--- src/rtl/lock_key_sequencer_pkg.sv ---
// Shared parameters, FSM encoding and count-to-epoch mapping for the lock key sequencer.
package lock_key_pkg;

  localparam int unsigned KEY_W     = 18;
  localparam int unsigned N_EPOCH   = 6;
  localparam int unsigned EPOCH_LEN = 5;
  localparam int unsigned CNT_W     = 6;
  localparam int unsigned IDX_W     = 3;
  localparam int unsigned CNT_MAX   = N_EPOCH * EPOCH_LEN - 1;

  typedef enum logic [1:0] {
    ST_IDLE = 2'd0,
    ST_ARM  = 2'd1,
    ST_RUN  = 2'd2
  } state_e;

  function automatic logic [IDX_W-1:0] epoch_of(input logic [CNT_W-1:0] cnt);
    return IDX_W'(cnt / CNT_W'(EPOCH_LEN));
  endfunction

endpackage

--- src/rtl/lock_key_sequencer_if.sv ---
// Key-config / control / key-bus bundle between the host side and the sequencer.
interface lock_key_sequencer_if;
  import lock_key_pkg::*;

  logic             cfg_we;
  logic [IDX_W-1:0] cfg_addr;
  logic [KEY_W-1:0] cfg_data;
  logic             start;
  logic             stop;
  logic             tgt_rst;
  logic [KEY_W-1:0] key_out;
  logic [IDX_W-1:0] epoch_idx;
  logic             running;
  logic             cfg_err;

  modport master (
    output cfg_we, cfg_addr, cfg_data, start, stop,
    input  tgt_rst, key_out, epoch_idx, running, cfg_err
  );

  modport slave (
    input  cfg_we, cfg_addr, cfg_data, start, stop,
    output tgt_rst, key_out, epoch_idx, running, cfg_err
  );

endinterface

--- src/rtl/lock_key_sequencer_epoch_counter.sv ---
// Negedge wrap counter mirroring the locked target's internal counter; reusable across benchmarks.
module epoch_counter
  import lock_key_pkg::*;
(
  input  logic             clk,
  input  logic             rst,
  input  logic             clr,
  input  logic             en,
  output logic [CNT_W-1:0] cnt,
  output logic [CNT_W-1:0] cnt_next,
  output logic [IDX_W-1:0] epoch
);

  logic [CNT_W-1:0] cnt_q;
  logic [CNT_W-1:0] cnt_d;
  logic [IDX_W-1:0] epoch_q;

  assign cnt_next = (cnt_q == CNT_W'(CNT_MAX)) ? '0 : cnt_q + CNT_W'(1);
  assign cnt_d    = clr ? '0 : (en ? cnt_next : cnt_q);

  always_ff @(negedge clk or posedge rst) begin
    if (rst) begin
      cnt_q   <= '0;
      epoch_q <= '0;
    end else begin
      cnt_q   <= cnt_d;
      epoch_q <= epoch_of(cnt_d);
    end
  end

  assign cnt   = cnt_q;
  assign epoch = epoch_q;

endmodule

--- src/rtl/lock_key_sequencer.sv ---
// Loads per-epoch keys, owns the target reset and presents the current epoch's key in lockstep.
module lock_key_sequencer
  import lock_key_pkg::*;
(
  input  logic                clk,
  input  logic                rst,
  lock_key_sequencer_if.slave bus
);

  state_e             state_q;
  logic               tgt_rst_q;
  logic [KEY_W-1:0]   key_q;
  logic               running_q;
  logic               cfg_err_q;
  logic [KEY_W-1:0]   slot_q [N_EPOCH];
  logic [N_EPOCH-1:0] slot_valid_q;

  logic [CNT_W-1:0]   cnt;
  logic [CNT_W-1:0]   cnt_next;
  logic [IDX_W-1:0]   epoch;
  logic               cnt_clr;
  logic               cnt_en;

  // Counter only advances in RUN; held at zero otherwise and on the stop edge.
  assign cnt_en  = (state_q == ST_RUN);
  assign cnt_clr = (state_q != ST_RUN) || bus.stop;

  epoch_counter u_epoch_counter (
    .clk      (clk),
    .rst      (rst),
    .clr      (cnt_clr),
    .en       (cnt_en),
    .cnt      (cnt),
    .cnt_next (cnt_next),
    .epoch    (epoch)
  );

  always_ff @(negedge clk or posedge rst) begin
    if (rst) begin
      state_q      <= ST_IDLE;
      tgt_rst_q    <= 1'b1;
      key_q        <= '0;
      running_q    <= 1'b0;
      cfg_err_q    <= 1'b0;
      slot_valid_q <= '0;
      for (int unsigned i = 0; i < N_EPOCH; i++) slot_q[i] <= '0;
    end else begin
      cfg_err_q <= 1'b0;
      unique case (state_q)
        ST_IDLE: begin
          tgt_rst_q <= 1'b1;
          running_q <= 1'b0;
          key_q     <= '0;
          if (bus.cfg_we) begin
            if (bus.cfg_addr < IDX_W'(N_EPOCH)) begin
              slot_q[bus.cfg_addr]       <= bus.cfg_data;
              slot_valid_q[bus.cfg_addr] <= 1'b1;
            end else begin
              cfg_err_q <= 1'b1;
            end
          end
          if (bus.start && !bus.stop) begin
            if (&slot_valid_q) begin
              state_q <= ST_ARM;
              key_q   <= slot_q[0];
            end else begin
              cfg_err_q <= 1'b1;
            end
          end
        end
        ST_ARM: begin
          if (bus.cfg_we) cfg_err_q <= 1'b1;
          if (bus.stop) begin
            state_q <= ST_IDLE;
            key_q   <= '0;
          end else begin
            // Counter is held at zero here, so this selects slot 0 for the first RUN cycle.
            state_q   <= ST_RUN;
            tgt_rst_q <= 1'b0;
            running_q <= 1'b1;
            key_q     <= slot_q[epoch_of(cnt)];
          end
        end
        ST_RUN: begin
          if (bus.cfg_we) cfg_err_q <= 1'b1;
          if (bus.stop) begin
            state_q   <= ST_IDLE;
            tgt_rst_q <= 1'b1;
            running_q <= 1'b0;
            key_q     <= '0;
          end else begin
            key_q <= slot_q[epoch_of(cnt_next)];
          end
        end
        default: begin
          state_q   <= ST_IDLE;
          tgt_rst_q <= 1'b1;
          running_q <= 1'b0;
          key_q     <= '0;
        end
      endcase
    end
  end

  assign bus.tgt_rst   = tgt_rst_q;
  assign bus.key_out   = key_q;
  assign bus.epoch_idx = epoch;
  assign bus.running   = running_q;
  assign bus.cfg_err   = cfg_err_q;

endmodule

--- src/flat_wrapper.sv ---
// flat-port wrapper written by rule: the top's interface ports become plain ports
module lock_key_sequencer_flat import lock_key_pkg::*;
  (clk, rst, bus_cfg_we, bus_cfg_addr, bus_cfg_data, bus_start, bus_stop, bus_tgt_rst, bus_key_out, bus_epoch_idx, bus_running, bus_cfg_err);
  lock_key_sequencer_if bus_i ();
  input  logic clk;
  input  logic rst;
  input wire logic [$bits(bus_i.cfg_we)-1:0] bus_cfg_we;
  input wire logic [$bits(bus_i.cfg_addr)-1:0] bus_cfg_addr;
  input wire logic [$bits(bus_i.cfg_data)-1:0] bus_cfg_data;
  input wire logic [$bits(bus_i.start)-1:0] bus_start;
  input wire logic [$bits(bus_i.stop)-1:0] bus_stop;
  output wire logic [$bits(bus_i.tgt_rst)-1:0] bus_tgt_rst;
  output wire logic [$bits(bus_i.key_out)-1:0] bus_key_out;
  output wire logic [$bits(bus_i.epoch_idx)-1:0] bus_epoch_idx;
  output wire logic [$bits(bus_i.running)-1:0] bus_running;
  output wire logic [$bits(bus_i.cfg_err)-1:0] bus_cfg_err;
  assign bus_i.cfg_we = bus_cfg_we;
  assign bus_i.cfg_addr = bus_cfg_addr;
  assign bus_i.cfg_data = bus_cfg_data;
  assign bus_i.start = bus_start;
  assign bus_i.stop = bus_stop;
  assign bus_tgt_rst = bus_i.tgt_rst;
  assign bus_key_out = bus_i.key_out;
  assign bus_epoch_idx = bus_i.epoch_idx;
  assign bus_running = bus_i.running;
  assign bus_cfg_err = bus_i.cfg_err;
  lock_key_sequencer u_core (.clk(clk), .rst(rst), .bus(bus_i));
endmodule
--- config.mk ---
export PLATFORM = ihp-sg13g2
export DESIGN_NAME = lock_key_sequencer_flat
export DESIGN_NICKNAME = d
export VERILOG_FILES = /design/src/rtl/lock_key_sequencer_pkg.sv /design/src/rtl/lock_key_sequencer_if.sv /design/src/rtl/lock_key_sequencer_epoch_counter.sv /design/src/rtl/lock_key_sequencer.sv /design/src/flat_wrapper.sv
export SDC_FILE = /design/constraint.sdc
export NUM_CORES = 1
export LEC_CHECK = 0
export BUFFER_PORTS_ARGS = -buffer_cell sg13g2_buf_4
export CORE_MARGIN = 20
export CORE_UTILIZATION = 60
export CTS_CLUSTER_DIAMETER = 60
export CTS_CLUSTER_SIZE = 7
export DETAILED_ROUTE_END_ITERATION = 6
export PLACE_DENSITY = 0.82
export SLEW_MARGIN = 20
export SYNTH_ARGS = -nofsm -noshare
export SYNTH_HDL_FRONTEND = slang
export SYNTH_SLANG_ARGS = --single-unit
--- constraint.sdc ---
create_clock -name clk -period 5.29 [get_ports clk]
set_input_delay 1.058 -clock clk [delete_from_list [all_inputs] [get_ports clk]]
set_output_delay 1.058 -clock clk [all_outputs]
set_load 0.005 [all_outputs]
; ---- Yosys cells after proc, flatten, opt, wreduce, memory -nomap -nowiden
; Index checks and enable logic that the tools add are counted.
[totals]
reg_bits = 146
in_bits = 26
output_inout_bits = 24
elab_cells = 84
[classes]
add_sub_neg = 1
div_mod_pow = 3
n_lt_le_gt_ge = 7
n_eq_ne = 8
n_mux = 36
n_bitwise = 4
n_reduce_logical = 11
[op_table]
columns = cell, count
row1 = 18-bit 2-to-1 mux, 9
row2 = 18-bit binary-select mux with 3-bit select, 2
row3 = 108-bit bitwise mux, 1
row4 = 18-bit demux with 3-bit select, 1
row5 = 18-bit one-hot mux with 3 select lines, 1
row6 = "6-bit by 3-bit divider with 6-bit output, second input constant", 3
row7 = 6-bit 2-to-1 mux, 3
row8 = "4-bit greater-or-equal comparator, second input constant", 3
row9 = 3-bit NOT with 4-bit output, 3
row10 = 1-bit 2-to-1 mux, 10
row11 = 2-bit 2-to-1 mux, 4
row12 = "6-bit by 1-bit adder with 6-bit output, second input constant", 1
row13 = "6-bit by 5-bit equality test with 1-bit output, second input constant", 1
row14 = "2-bit != test, second input constant", 3
row15 = 6-bit bitwise OR, 1
row16 = 1-bit one-hot mux with 2 select lines, 3
row17 = 2-bit one-hot mux with 3 select lines, 1
row18 = 3-bit AND reduction, 2
row19 = 6-bit AND reduction, 1
row20 = "3-bit by 4-bit < comparator with 1-bit output, second input constant", 1
row21 = "4-bit by 1-bit < comparator with 1-bit output, second input constant", 1
row22 = "2-bit by 1-bit != test with 1-bit output, second input constant", 2
row23 = 1-bit demux with 3-bit select, 1
row24 = "3-bit by 1-bit greater-or-equal comparator with 1-bit output, second input constant", 1
row25 = 9 further kinds, 11

; ---- Longest topological paths before layout
; Gate-level depths: netlist (run 1).
[depth]
depth_word = 9
ltp_mapped = 13
mapped_depth_nobuf = 8

; ---- Cells and area by module
; From an unflattened synthesis (run 1), not the netlist that was laid out.
[unflattened]
hier_cells = 626
hier_area_um2 = 13932.7
[by_module_without_submodules]
columns = mod, instances, cells_each, area_each_um2, seq_area_each_um2
row1 = lock_key_sequencer, 1, 530, 12604.6, 6711.5
row2 = epoch_counter, 1, 96, 1328.1, 440.9

==> impl_metrics.ini, run 1 <==
[run_status]
status = finished, violations left
violations = fanout limit

[clocking]
path_clk_slew_ps = 40
cts_setup_buffers = 0
ctsHoldBuffers = 0
worstSkewPairLatency_ps = 400
cts_resized = 0
clock_sinks = 146
clock_path_buffers = 3
cts_tree = done
h-tree-depth = 5
cts_made_buffers = 49
cts_root_buffer = buf_8

[layout]
instances_no_fill = 923
drive_above_1_share_pct = 12.24
nets = 937
fill_cells = 784
area_growth_pct = 22.57
diodes = 0

[setup_path]
critPathKind = in -> reg
crit_arrival_ps = 2380
worstSetupStartpointType = primary input
crit_path_end_kind = flip-flop
cp.required_ps = 2910
crit_path_max_fanout = 8

[synthesis]
synthCells = 630
avgSynthCellArea_sq_um = 21.19
syn_nets = 656
yosysWarnings = 1
synth.distinct_cells = 36
ys_seq_area_share_pct = 53.59
netlist_area_sq_um = 13350
synth_area_leader_cell = dfrbpq_1
synth_top_area_share_pct = 53.59
ys_ff_latch = 146
synth.top_cells.by_count = mux2_1, dfrbpq_1, a22oi_1, nand2_1, o21ai_1
synth_area_leaders = dfrbpq_1, mux2_1, a22oi_1
synth_most_common_cell = mux2_1
synth_ff_type = dfrbpq_1

[grt]
grt_pass1_vias = 6168
grt_first_pass_wirelength_um = 45760
overflow = 0
grt_max_degree = 17
track_usage_pct = 11.14
antenna_found_initial = 0

[timing]
rsz0062_at_grt = no
worstMarginPinSlew_ps = 409.3
drv_fanout = 1
slew-limit-headroom_pct = 83.68
slew_viol_final = 0
fin_setup_tns_ps = 0
skew_ps = 17.53
final-setup-viol-count = 0
final_hold_viol_count = 0

[floorplanning]
core_area_sq_um = 21370
chipHeight_um = 189.1
dieWidth_um = 189.1
initial_core_util_pct = 62.44
dieArea_sq_um = 35780
rows = 38
nWellTaps = 0
ioPinCount = 50

[power_and_ir_drop]
clkPwrFrac_pct = 39.9
p_leak_nw = 460.0
p_int_mw = 3.102
p_sw_share_pct = 21.93
cellPowerDensity_nw_per_um2 = 243.0
power.share.combinational_pct = 9.3
finalPower_mw = 3.975
power.switching_mw = 0.8716
vdd_drop_max_v = 0.002593
p_seq_share_pct = 50.8

[drt]
antenna_left = 0
vias_per_cell = 6.922
wire_per_inst_um = 32.11
drc_errors = 0
totalWireLength_um = 29640
first_pass_iters = 5
vias = 6389
drt-initial-drc-count = 579

[hold_path]
hold_path_class = reg -> reg

[place]
port-buffer-count = 49
dp.cells = 715
dp_hpwl_um = 18790
gp_congestion = 0.5016

[flow_run]
drv_cap = 0
worst paths after layout:
path                            slack (ps)                           from  cells past startpoint                       endpoint
worst max-delay path                   530                       bus_stop                      8         u_core.bus.key_out[17]
worst min-delay path                   290         u_core.slot_valid_q[3]                      1         u_core.slot_valid_q[3]
worst max register to register        2820  u_core.u_epoch_counter.cnt[3]                     12         u_core.bus.key_out[12]
worst min register to register         290         u_core.slot_valid_q[3]                      1         u_core.slot_valid_q[3]
max in group asynchronous             1100                            rst                      5  u_core.u_epoch_counter.cnt[0]
min in group asynchronous             3740                            rst                      3          u_core.bus.key_out[2]
critical path, stage by stage:
cell,delay [ps]
buf_4,70
inv_1,60
nand3b_1,140
nor3_1,270
nor2b_1,280
buf_1,280
o21ai_1,140
nand4_1,80
cell type report:
| class | instances | area [sq um] | area share (%) |
|---|---|---|---|
| sequential | 146 | 7152 | 43.72 |
| multi-input combinational | 420 | 5403 | 33.03 |
| clock buffer | 49 | 1504 | 9.195 |
| timing repair buffer | 136 | 1354 | 8.274 |
| clock inverter | 160 | 870.9 | 5.324 |
| inverter | 12 | 74.39 | 0.4547 |
per-stage QoR:
step	util, %	setup WS [ps]	cell area, sq um	hold WS (ps)
after global routing	76.54	518.1	16360	304.8
after detailed placement	65.45	277.2	13990	281.0
after floorplan	-	108.3	13350	263.0
after global placement	65.45	369.6	13990	275.1
after CTS	76.54	594.3	16360	291.1
final	76.54	534.9	16360	287.0
cells in the final DEF, fill, tap and decap left out, drive strengths merged:
master and count:
nand3b 2, a221oi 21, and2 23, nand2 36
a21oi 14, xnor2 4, nor4 3, a22oi 35
and4 2, dfrbpq 146, or4 1, a21o 8
or3 2, and3 2, nand2b 11, nor2 21
o21ai 34, or2 6, mux2 149, nand3 6
nor3 4, inv 172, nand4 25, nor2b 11
buf 185
power by group through the flow:
| stage | Combinational, mW | Clock, mW | Sequential, mW |
|---|---|---|---|
| floorplan | 0.250 | 0.119 | 1.97 |
| global placement | 0.337 | 0.119 | 2.01 |
| detailed placement | 0.352 | 0.119 | 2.02 |
| CTS | 0.369 | 1.57 | 2.02 |
| global route | 0.398 | 1.68 | 2.04 |
| finish | 0.370 | 1.58 | 2.02 |
state kept, by name (all words and copies together), names as in the netlist:
signal / cells
u_core.slot_q: 108
u_core.bus.tgt_rst: 1
u_core.bus.cfg_err: 1
u_core.state_q: 2
u_core.u_epoch_counter.cnt: 6
u_core.bus.key_out: 18
u_core.u_epoch_counter.epoch: 3
u_core.slot_valid_q: 6
u_core.bus.running: 1
routing by layer:
layer	vias up	global-route usage [%]	wire length, um
Metal1	2994	-	-
Metal2	3034	29.62	15380
Metal3	359	16.15	12120
Metal4	2	0.4351	2120
Metal5	-	0	16
kinds of logic after synthesis:
kind of cell	synth area share, %
compound gates	9.194
xor+xnor	0.4351
buf+inv	5.928
flops	53.59
mux	20.26
simple gates	10.59
(Power assumes the default switching activity.)
==> run 2: changes to the inputs <==
ABC_AREA = 1   (was unset)
PLACE_DENSITY = 0.81   (was 0.82)
clock period = 5.3 ns   (was 5.29 ns; I/O delays follow)
==> run 2 against run 1 <==
Compared with the run above:
- the flow still finishes with violations (fanout limit)
- register-to-register slack worse by 950 ps
- synthesized cell count up 96%
- critical path depth rose by 5
- via count increased by 46%
- global-route usage up 0.92 points
- final cell count grew 67%
- total power rose by 2.0%
==> impl_metrics.ini, run 2 <==
[run_status]
status = finished, violations left
violations = fanout limit

[timing]
hold-worst-slack_ps = 286.4
rsz0062_at_grt = no
slew-limit-headroom_pct = 82.38
drv_fanout = 1
fin_ws_ps = 405.9
final_hold_viol_count = 0
skew_ps = 22.56
final-setup-viol-count = 0
slew_viol_final = 0
fin_setup_tns_ps = 0
worstMarginPinSlew_ps = 441.9

[power_and_ir_drop]
p_int_mw = 3.014
clkPwrFrac_pct = 39.3
p_sw_share_pct = 25.64
p_seq_share_pct = 47.6
cellPowerDensity_nw_per_um2 = 211.3
power.switching_mw = 1.039
vdd_drop_max_v = 0.004437
power.share.combinational_pct = 13.1
p_leak_nw = 570.3

[floorplanning]
chipHeight_um = 205.0
initial_core_util_pct = 62.46
rows = 42
nWellTaps = 0
core_area_sq_um = 26140
dieArea_sq_um = 42010
dieWidth_um = 205.0
ioPinCount = 50

[grt]
antenna_found_initial = 0
grt_first_pass_wirelength_um = 59540
grt_pass1_vias = 9093
overflow = 0
grt_max_degree = 17
track_usage_pct = 12.06

[drt]
vias_per_cell = 6.075
drt-initial-drc-count = 615
wire_per_inst_um = 24.57
vias = 9356
drc_errors = 0
totalWireLength_um = 37830
first_pass_iters = 5
antenna_left = 0

[synthesis]
synth_area_leaders = dfrbpq_1, nand2_1, nand3_1
synth_most_common_cell = nand2_1
netlist_area_sq_um = 16330
synth_top_area_share_pct = 43.81
avgSynthCellArea_sq_um = 13.20
ys_ff_latch = 146
yosysWarnings = 1
synth_ff_type = dfrbpq_1
ys_seq_area_share_pct = 43.81
synth.top_cells.by_count = nand2_1, nand3_1, inv_1, dfrbpq_1, o21ai_1
synthCells = 1237
syn_nets = 1263
synth_area_leader_cell = dfrbpq_1
synth.distinct_cells = 28

[layout]
largest_reg_flops = 108
drive_above_1_share_pct = 10.58
final_cell_mix = nand2_1, inv_1, nand3_1, dfrbpq_1, o21ai_1
final_core_util_pct = 73.41
stdcell_area_sq_um = 19190
nets = 1554
layout_commonest_cell = nand2_1
area_growth_pct = 17.54
diodes = 0
top_register = u_core.slot_q

[clocking]
cts_setup_buffers = 0
clock_path_buffers = 3
ctsHoldBuffers = 0
clock_sinks = 146
cts_root_buffer = buf_8
worstSkewPairLatency_ps = 400
path_clk_slew_ps = 20
cts_made_buffers = 49
cts_resized = 0
h-tree-depth = 5
cts_tree = done

[place]
gp_congestion = 0.5214
place_area_sq_um = 16820
place_ws_ps = 60.42
port-buffer-count = 49
dp_hpwl_um = 26090

[setup_path]
crit_path_end_kind = flip-flop
rr_startpoint = u_core.u_epoch_counter.cnt[0]
r2r_slack_ps = 1870
r2r-end = u_core.bus.key_out[10]
worstSetupStartpointType = primary input
crit_path_max_fanout = 5
rr_worst_depth = 27
critPathKind = in -> reg
crit_arrival_ps = 2510
cp.required_ps = 2910

[flow_run]
drv_cap = 0

[hold_path]
hold_path_class = reg -> reg
hold_depth = 1
hp-start = u_core.slot_valid_q[1]
hold_end = u_core.slot_valid_q[1]
-- run 2: cell types whose count changed after synthesis, moves of 34 or more --
cell and delta:
nand3_1 +205, a22oi_1 -34, o21ai_1 +92, mux2_1 -149, inv_1 +145, nand2_1 +368
nand2_2 +49
-- run 2: power groups by stage --
stage / registers [mW] / clock network [mW] / logic [mW]
2_1_floorplan: 1.89 / 0.118 / 0.356
3_3_place_gp: 1.92 / 0.118 / 0.485
3_5_place_dp: 1.93 / 0.118 / 0.503
4_1_cts: 1.93 / 1.58 / 0.521
5_1_grt: 1.94 / 1.69 / 0.593
6_report: 1.93 / 1.59 / 0.529
-- run 2: how the worst max path moves through the flow --
stage | start | end | cells after the start
final | bus_stop | u_core.u_epoch_counter.epoch[0] | 13
after global routing | bus_stop | u_core.u_epoch_counter.epoch[0] | 13
after CTS | bus_stop | u_core.u_epoch_counter.epoch[0] | 13
after detailed placement | bus_stop | u_core.u_epoch_counter.epoch[0] | 13
after global placement | bus_stop | u_core.u_epoch_counter.epoch[0] | 13
after floorplan | rst | u_core.bus.cfg_err | 1
-- run 2: cells by family after synthesis --
group           share of synthesized area [%]
flops                                   43.81
simple gates                            35.37
xor+xnor                               0.1778
buf+inv                                 12.81
compound gates                          7.824
-- run 2: routing by layer --
layer	routed length [um]	track usage (%)	up-vias
Metal5	300	0.1741	-
Metal4	2718	0.3792	21
Metal3	17460	20.61	487
Metal2	17350	27.86	4212
Metal1	-	-	4636
-- run 2: final cells by class --
class | count | area [sq um]
clock buffers | 49 | 1504
clock inverters | 160 | 870.9
flip-flops and latches | 146 | 7152
fillers | 1198 | 6949
inverters | 161 | 918.1
multi-input cells | 848 | 7082
repair buffers | 176 | 1662
-- run 2: worst max-delay path, stage by stage --
cell and delay (ps):
buf_4 60, nor3_1 140, inv_1 120, nor2_1 160, nor2_1 130, o21ai_1 180
xnor2_1 140, inv_1 80, o21ai_1 120, nand2_1 110, nand2_1 50, a21oi_1 60
o21ai_1 80
-- run 2: metrics by stage --
stage | instances | power, mW
after floorplan | 1237 | 2.368
after global placement | 1332 | 2.525
after detailed placement | 1332 | 2.551
after CTS | 1540 | 4.024
after global routing | 1540 | 4.225
final | 1540 | 4.054
==> run 3: changes to the inputs <==
SKIP_CTS_REPAIR_TIMING = 1   (was unset)
SYNTH_HIERARCHICAL = 1   (was unset)
==> run 3 against run 2 <==
Compared with the run above:
- the run still ends with fanout limit unresolved
- clock power about the same
- critical path type unchanged
- final cell count increased by 3.1%
- clock skew decreased by 2.4 ps
- routed wire length increased by 2.8%
- highest routed layer unchanged
- global-route usage increased by 0.38 points
- largest power group unchanged
==> impl_metrics.ini, run 3 <==
[layout]
layout_commonest_cell = nand2_1
area_growth_pct = 19.74
largest_reg_flops = 108
final_cell_mix = nand2_1, inv_1, nand3_1, dfrbpq_1, buf_1
top_register = u_core/slot_q
nets = 1602
diodes = 0
final_core_util_pct = 74.82
drive_above_1_share_pct = 10.52

[drt]
antenna_left = 0
totalWireLength_um = 38900
vias = 9642
drt-initial-drc-count = 748
vias_per_cell = 6.072
wire_per_inst_um = 24.50
first_pass_iters = 5
drc_errors = 0

[clocking]
path_clk_slew_ps = 30
cts_root_buffer = buf_8
clock_sinks = 146
cts_made_buffers = 49
worstSkewPairLatency_ps = 400
h-tree-depth = 5
cts_tree = done
clock_path_buffers = 3

[floorplanning]
ioPinCount = 50
nWellTaps = 0
rows = 42
dieWidth_um = 204.7
dieArea_sq_um = 41920
initial_core_util_pct = 62.48
core_area_sq_um = 26060
chipHeight_um = 204.7

[synthesis]
avgSynthCellArea_sq_um = 12.86
synth_compound_area_share_pct = 7.152
synth_area_leaders = dfrbpq_1, nand2_1, nand3_1
ys_ff_latch = 146
synth_comb_area_leader = simple AND/OR/NAND/NOR gates
ys_seq_area_share_pct = 43.92
synth_area_leader_cell = dfrbpq_1
synthXorXnorAreaFrac_pct = 0
synth_most_common_cell = nand2_1
synthSimpleGateAreaFrac_pct = 36.94
syn_nets = 1292
yosys-mux-area-fraction_pct = 0
synth.top_cells.by_count = nand2_1, nand3_1, inv_1, dfrbpq_1, o21ai_1
yosysWarnings = 5
synth_top_area_share_pct = 43.92
netlist_area_sq_um = 16280
synth.distinct_cells = 29
synthCells = 1266
synth_ff_type = dfrbpq_1

[timing]
drv_fanout = 1
slew-limit-headroom_pct = 83.55
skew_ps = 20.20
rsz0062_at_grt = no
worstMarginPinSlew_ps = 412.4
hold-worst-slack_ps = 286.4
fin_ws_ps = 612.2
fin_setup_tns_ps = 0
slew_viol_final = 0
final_hold_viol_count = 0
final-setup-viol-count = 0

[setup_path]
crit_path_end_kind = flip-flop
crit_arrival_ps = 2310
critPathKind = in -> reg
worstSetupStartpointType = primary input
crit_path_max_fanout = 6
cp.required_ps = 2920

[grt]
overflow = 0
antenna_found_initial = 0
grt_max_degree = 17
grt_pass1_vias = 9283
grt_first_pass_wirelength_um = 61230
track_usage_pct = 12.44

[power_and_ir_drop]
cellPowerDensity_nw_per_um2 = 209.1
vdd_drop_max_v = 0.008693
p_leak_nw = 549.2

[place]
place_ws_ps = 252.1
dp_hpwl_um = 26650
gp_congestion = 0.5022
port-buffer-count = 49

[flow_run]
drv_cap = 0

[hold_path]
hold_path_class = reg -> reg

[run_status]
violations = fanout limit
status = finished, violations left
run 3: cell type report:
type	instances	area, sq um
fill	1176	6563
timing repair buffer	187	1764
inverter	178	1029
clock buffer	49	1504
multi-input combinational	868	7180
clock inverter	160	870.9
sequential	146	7152
run 3: power breakdown:
part	switching [mW]	total [mW]	internal (mW)
Clock	0.597	1.59	0.991
Sequential	0.103	1.92	1.82
Combinational	0.345	0.565	0.220
Total	1.04	4.08	3.03
run 3: cell families (layout without fill, tap and decap cells):
group	Yosys count	count (layout)
and+or+nand+nor	741	741
buffers and inverters	252	574
DFF	146	146
AOI/OAI and AO/OA	127	127
run 3: metrics by stage:
step | instances | cell area [sq um] | power [mW]
2_1_floorplan | 1266 | 16290 | 2.409
3_3_place_gp | 1381 | 17140 | 2.560
3_5_place_dp | 1381 | 17140 | 2.585
4_1_cts | 1588 | 19500 | 4.049
5_1_grt | 1588 | 19500 | 4.258
6_report | 1588 | 19500 | 4.077
run 3: final timing paths:
| path | endpoint | cells past startpoint | startpoint | slack [ps] |
|---|---|---|---|---|
| setup reg to reg | u_core/bus.key_out[12] | 25 | u_core/u_epoch_counter/cnt[0] | 2310 |
| hold / removal | u_core/slot_q[22] | 2 | u_core/slot_q[22] | 290 |
| min in group asynchronous | u_core/u_epoch_counter/epoch[1] | 2 | rst | 3540 |
| max in group asynchronous | u_core/slot_q[22] | 5 | rst | 1100 |
| setup / recovery | u_core/u_epoch_counter/epoch[0] | 18 | bus_stop | 610 |
| hold reg to reg | u_core/slot_q[22] | 2 | u_core/slot_q[22] | 290 |
run 3: worst max-delay path, cell delays in order:
cell and delay (ps):
buf_4 60, inv_1 60, nand2_1 140, inv_1 100
o21ai_1 80, a21oi_2 100, nor2_2 80, nand2_2 40
nand3_1 110, nand2_2 60, nand2_2 50, nand2_2 50
nand3_1 100, nand2_2 60, nand2_2 50, nand2_2 40
nand2_2 50, nand2_2 30
run 3: metal layers:
metal	GRT usage [%]	routed length (um)
Metal5	0	181
Metal4	0.6952	3368
Metal3	19.57	16760
Metal2	30.82	18580
